==> src/rtl/conv_pool_sequencer.sv <==
// conv_pool_sequencer: loop sequencer for one 3x3-conv + 2x2-maxpool layer with data-aligned MAC/pool strobes.
// Optional stall-cycle counter enabled by defining CONV_SEQ_STALL_CNT_EN.
module conv_pool_sequencer #(
  parameter int WIDTH    = 14,
  parameter int HEIGHT   = 18,
  parameter int NUM_CH   = 2,
  parameter int PIPE_LAT = 2
) (
  input  logic        iCLK,
  input  logic        iRST,
  input  logic        iSTART,
  input  logic        iSTALL,
  output logic        oBUSY,
  output logic        oDONE,
  output logic        oRD_EN,
  output logic [3:0]  oTAP,
  output logic [1:0]  oPOS,
  output logic [3:0]  oCOL,
  output logic [3:0]  oROW,
  output logic [1:0]  oCH,
  output logic        oMAC_CLR,
  output logic        oMAC_LAST,
  output logic        oPOOL_FIRST,
  output logic        oWR_EN,
  output logic [8:0]  oWR_ADDR,
  output logic [15:0] oSTALL_CNT
);
  localparam int OUT_W = (WIDTH - 2) / 2;
  localparam int OUT_H = (HEIGHT - 2) / 2;
  localparam logic [3:0] COL_MAX = 4'(OUT_W - 1);
  localparam logic [3:0] ROW_MAX = 4'(OUT_H - 1);
  localparam logic [1:0] CH_MAX  = 2'(NUM_CH - 1);
  localparam logic [2:0] FL_MAX  = 3'(PIPE_LAT);
  localparam logic [8:0] ROW_SZ  = 9'(OUT_W);
  localparam logic [8:0] CH_SZ   = 9'(OUT_W * OUT_H);
  typedef enum logic [1:0] {S_IDLE, S_RUN, S_FLUSH, S_DONE} state_t;
  state_t r_state, w_next;
  logic [3:0] r_tap, r_col, r_row;
  logic [1:0] r_pos, r_ch;
  logic [2:0] r_fl;
  logic       r_wr_en;
  logic [8:0] r_wr_addr;
  logic       w_rd, w_tap_w, w_pos_w, w_col_w, w_row_w, w_last, w_wr;
  logic [8:0] w_addr;
  // Stage layout: {valid, tap==0, tap==8, pos==0, pos==3, addr[8:0]}
  logic [13:0] r_dl [PIPE_LAT];
  logic [13:0] w_tail;
  assign w_tail = r_dl[PIPE_LAT-1];
  always_comb begin
    w_rd    = (r_state == S_RUN) && !iSTALL;
    w_tap_w = r_tap == 4'd8;
    w_pos_w = w_tap_w && (r_pos == 2'd3);
    w_col_w = w_pos_w && (r_col == COL_MAX);
    w_row_w = w_col_w && (r_row == ROW_MAX);
    w_last  = w_row_w && (r_ch == CH_MAX);
    w_wr    = w_tail[13] && w_tail[11] && w_tail[9];
    w_addr  = 9'(r_ch) * CH_SZ + 9'(r_row) * ROW_SZ + 9'(r_col);
    w_next  = r_state == S_IDLE  ? (iSTART ? S_RUN : S_IDLE) :
              r_state == S_RUN   ? ((w_rd && w_last) ? S_FLUSH : S_RUN) :
              r_state == S_FLUSH ? ((r_fl == FL_MAX) ? S_DONE : S_FLUSH) :
              S_IDLE;
  end
  always_ff @(posedge iCLK) begin
    if (iRST) begin
      r_state   <= S_IDLE;
      r_tap     <= '0;
      r_pos     <= '0;
      r_col     <= '0;
      r_row     <= '0;
      r_ch      <= '0;
      r_fl      <= '0;
      r_wr_en   <= 1'b0;
      r_wr_addr <= '0;
      for (int k = 0; k < PIPE_LAT; k++) r_dl[k] <= '0;
    end else begin
      r_state <= w_next;
      r_fl    <= (r_state == S_FLUSH) ? r_fl + 3'd1 : 3'd0;
      if (w_rd) begin
        r_tap <= w_tap_w ? 4'd0 : r_tap + 4'd1;
        r_pos <= r_pos + 2'(w_tap_w);
        r_col <= w_col_w ? 4'd0 : r_col + 4'(w_pos_w);
        r_row <= w_row_w ? 4'd0 : r_row + 4'(w_col_w);
        r_ch  <= w_last  ? 2'd0 : r_ch + 2'(w_row_w);
      end
      // Shifts every cycle; a stalled cycle enters as a bubble with valid=0
      r_dl[0] <= {w_rd, r_tap == 4'd0, w_tap_w, r_pos == 2'd0, r_pos == 2'd3, w_addr};
      for (int k = 1; k < PIPE_LAT; k++) r_dl[k] <= r_dl[k-1];
      r_wr_en <= w_wr;
      if (w_wr) r_wr_addr <= w_tail[8:0];
    end
  end
  assign oBUSY       = (r_state == S_RUN) || (r_state == S_FLUSH);
  assign oDONE       = r_state == S_DONE;
  assign oRD_EN      = w_rd;
  assign oTAP        = r_tap;
  assign oPOS        = r_pos;
  assign oCOL        = r_col;
  assign oROW        = r_row;
  assign oCH         = r_ch;
  assign oMAC_CLR    = w_tail[13] && w_tail[12];
  assign oMAC_LAST   = w_tail[13] && w_tail[11];
  assign oPOOL_FIRST = w_tail[13] && w_tail[11] && w_tail[10];
  assign oWR_EN      = r_wr_en;
  assign oWR_ADDR    = r_wr_addr;
`ifdef CONV_SEQ_STALL_CNT_EN
  logic [15:0] r_stall_cnt;
  always_ff @(posedge iCLK) begin
    if (iRST || (r_state == S_IDLE && iSTART)) r_stall_cnt <= '0;
    else if (r_state == S_RUN && iSTALL && r_stall_cnt != 16'hFFFF) r_stall_cnt <= r_stall_cnt + 16'd1;
  end
  assign oSTALL_CNT = r_stall_cnt;
`else
  assign oSTALL_CNT = '0;
`endif
endmodule

==> config.mk <==
export PLATFORM = asap7
export DESIGN_NAME = conv_pool_sequencer
export DESIGN_NICKNAME = d
export VERILOG_FILES = /design/src/rtl/conv_pool_sequencer.sv
export SDC_FILE = /design/constraint.sdc
export NUM_CORES = 1
export LEC_CHECK = 0
export ABC_AREA = 1
export BUFFER_PORTS_ARGS = -buffer_cell BUFx2_ASAP7_75t_R
export CELL_PAD_IN_SITES_DETAIL_PLACEMENT = 1
export CELL_PAD_IN_SITES_GLOBAL_PLACEMENT = 2
export CORE_AREA = 1.2 1.2 11.3 11.5
export CORNER = BC
export CTS_BUF_LIST = BUFx2_ASAP7_75t_R BUFx4_ASAP7_75t_R BUFx8_ASAP7_75t_R
export CTS_CLUSTER_DIAMETER = 20
export DETAILED_ROUTE_END_ITERATION = 6
export DIE_AREA = 0 0 12.5 12.7
export GPL_TIMING_DRIVEN = 0
export PLACE_DENSITY_LB_ADDON = 0.1
export SLEW_MARGIN = 15
export SYNTH_ARGS = -nofsm -noshare
export SYNTH_HDL_FRONTEND = slang
export SYNTH_SLANG_ARGS = --single-unit
export TNS_END_PERCENT = 5
==> constraint.sdc <==
# times in ps, capacitances in fF
create_clock -name iCLK -period 335 [get_ports iCLK]
set_input_delay 33.5 -clock iCLK [delete_from_list [all_inputs] [get_ports iCLK]]
set_output_delay 33.5 -clock iCLK [all_outputs]
set_load 1 [all_outputs]
==> reports/qor.csv <==
metric,value,unit
slew_headroom,80.6,%
cp-end-kind,output port,
drv_cap,0,
ant_nets,0,
cts_setup_buffers,0,
vias,2440,
power.total,0.000391,W
synth_top_cells_by_area,"DFFHQNx1 (41%), NOR2x1 (7.5%), AOI21x1 (7.0%)",
ys_seq_area_share,41.0,%
netlist-cell-type-count,33,
synth_compound_area_share,17.4,%
vias_per_cell,5.47,
die_h,12.7,microns
ys_dominant_reg_cell,DFFHQNx1,
async_flop_share,0,%
grt_first_pass_wirelength,1090,microns
setup_viol,0,
core,100,sq um
antenna-diode-count,0,
ys_warn_count,1,
finalCriticalPeriod,241,ps
dr.pass1.iters,3,
route.detailed.drc,0,
cts_buffers,5,
grt_pass1_vias,2420,
rsz0062_at_grt,false,
path_clk_slew,37,ps
required,302,ps
overflow,0,
fin_area,45.7,sq um
start_util,39.7,%
crit_fanout,10,
grt_usage,5.22,%
skew,4.58,ps
fin_ws,94.4,ps
grt_max_degree,17,
cts_sinks,56,
synth_top_cell_by_area,DFFHQNx1,
syn_inst,316,
post_cts_hold_buffer_count,0,
hpwl,527,microns
synth_most_common_cell,DFFHQNx1,
status,finished clean,
cts-resized-gates,0,
wl_per_cell,1.44,microns
std_cell_rows,37,
wl,644,microns
powerDensity,8570,mW/mm^2
synthXorXnorAreaFrac,3.22,%
dpl_cell_area,45.1,sq um
drt_iter0_markers,46,
finalMaxSlewViolations,0,
cts_max_path_buffers,2,
crit_arrival,207,ps
syn_to_final_growth,14.5,%
drive_gt1_share,31.2,%
dp_slack,133,ps
clk_latency,44,ps
avgSynthCellArea,0.126,sq um
die_area,159,sq um
die_w,12.5,microns
p_leak,27.9,nW
post-route-period-util,71.8,%
whs,2.91,ps
ios,52,
synth_fa_ha_area_share,0.841,%
synth_seq_cells,56,
synth_common_cells,"DFFHQNx1 (56), INVx1 (42), NOR2x1 (34)",
max_freq,4.16,GHz
port_buffers,33,
yosysTopAreaCellShare,41.0,%
htreeDepth,2,
clock_tree.root_cell,BUFx2,
report.final.hold_viol_count,0,
synthesis.area,39.9,sq um
worst_pin_slew,62.2,ps
finalSetupTns,0,ps
fin_nets,377,
hold_class,primary input to register,
critical_path_class,register to output port,
synth-simple-area-share,25.0,%
fill_cells,703,
synth_comb_area_leader,simple AND/OR/NAND/NOR gates,
crit_path_start_kind,register,
gp_congestion,0.502,
ir_worst_vdd,2.42,mV
cts_tree,done,
[metrics by stage]
step / instances / utilization [%]
2_1_floorplan: 332 / -
3_3_place_gp: 439 / 45.0
3_5_place_dp: 439 / 45.0
4_1_cts: 446 / 45.5
5_1_grt: 446 / 45.5
6_report: 446 / 45.5
[cell type report]
cell class	count	area [sq um]	area share (%)
Clock inverter	2	0.146	0.319
Tie cell	17	0.744	1.63
Sequential cell	56	16.3	35.8
Timing Repair Buffer	33	2.41	5.27
Clock buffer	5	0.365	0.798
Tap cell	74	2.16	4.73
Multi-Input combinational cell	177	18.5	40.6
Inverter	49	2.32	5.08
Buffer	33	2.67	5.84
[final timing paths]
| kind | start | cells past startpoint | end | slack [ps] |
|---|---|---|---|---|
| max reg2reg | oROW[2]$_SDFFE_PP0P_ | 10 | r_dl[0][6]$_SDFF_PP0_ | 136 |
| min | iSTALL | 3 | r_state[0]$_SDFF_PP0_ | 3 |
| max | r_state[0]$_SDFF_PP0_ | 5 | oRD_EN | 94 |
| min reg2reg | r_dl[0][3]$_SDFF_PP0_ | 1 | r_dl[0][17]$_SDFF_PP0_ | 32 |
[placed cells by master, fill, tap and decap left out, types with 5 or more instances in the layout]
master,synthesis,layout
AND2x2,9,9
AND3x1,25,25
AO21x1,17,17
AOI21x1,24,24
BUFx2,27,65
DFFHQNx1,56,56
INVx1,42,42
INVx2,5,5
NAND2x1,16,16
NOR2x1,34,34
NOR2x2,5,5
OA21x2,7,7
OAI21x1,11,11
TIELOx1,1,17
XOR2x2,5,5
[routing by layer]
| metal | vias to the layer above | routed length (microns) | global-route usage (%) | share of wire (%) |
|---|---|---|---|---|
| M7 | - | 0 | 0 | 0 |
| M6 | 0 | 0 | 0 | 0 |
| M5 | 0 | 24 | 1.61 | 3.7 |
| M4 | 37 | 43 | 1.99 | 6.7 |
| M3 | 68 | 304 | 10.3 | 47 |
| M2 | 1269 | 272 | 11.6 | 42 |
| M1 | 1066 | - | - | - |
[kinds of logic after synthesis]
| group | Yosys count |
|---|---|
| AOI/OAI and AO/OA | 63 |
| xor gates and xnor gates | 8 |
| buffers and inverters | 82 |
| and+or+nand+nor | 104 |
| DFF | 56 |
| adders and majority gates | 2 |
| other | 1 |
[state kept, by name, summed over array words and instances (netlist names)]
register / count
oCH: 2
oCOL: 4
oPOS: 2
oROW: 4
oTAP: 4
oWR_ADDR: 8
oWR_EN: 1
r_dl: 26
r_fl: 3
r_state: 2
[critical path, stage by stage, from the launching register on]
cell and delay, ps:
DFFHQNx1 56, INVx1 20, AND3x1 20, BUFx2 21, BUFx3 26, BUFx2 18
[where the power goes]
part | leakage [nW] | internal [W] | total [W] | switching (W)
registers | 9.20 | 0.000253 | 0.000255 | 0.00000202
clock network | 0.315 | 0.0000243 | 0.000105 | 0.0000811
logic | 18.4 | 0.0000134 | 0.0000303 | 0.0000169
total | 27.9 | 0.000291 | 0.000391 | 0.000100
Note: power is estimated with default switching activity, not from simulation.
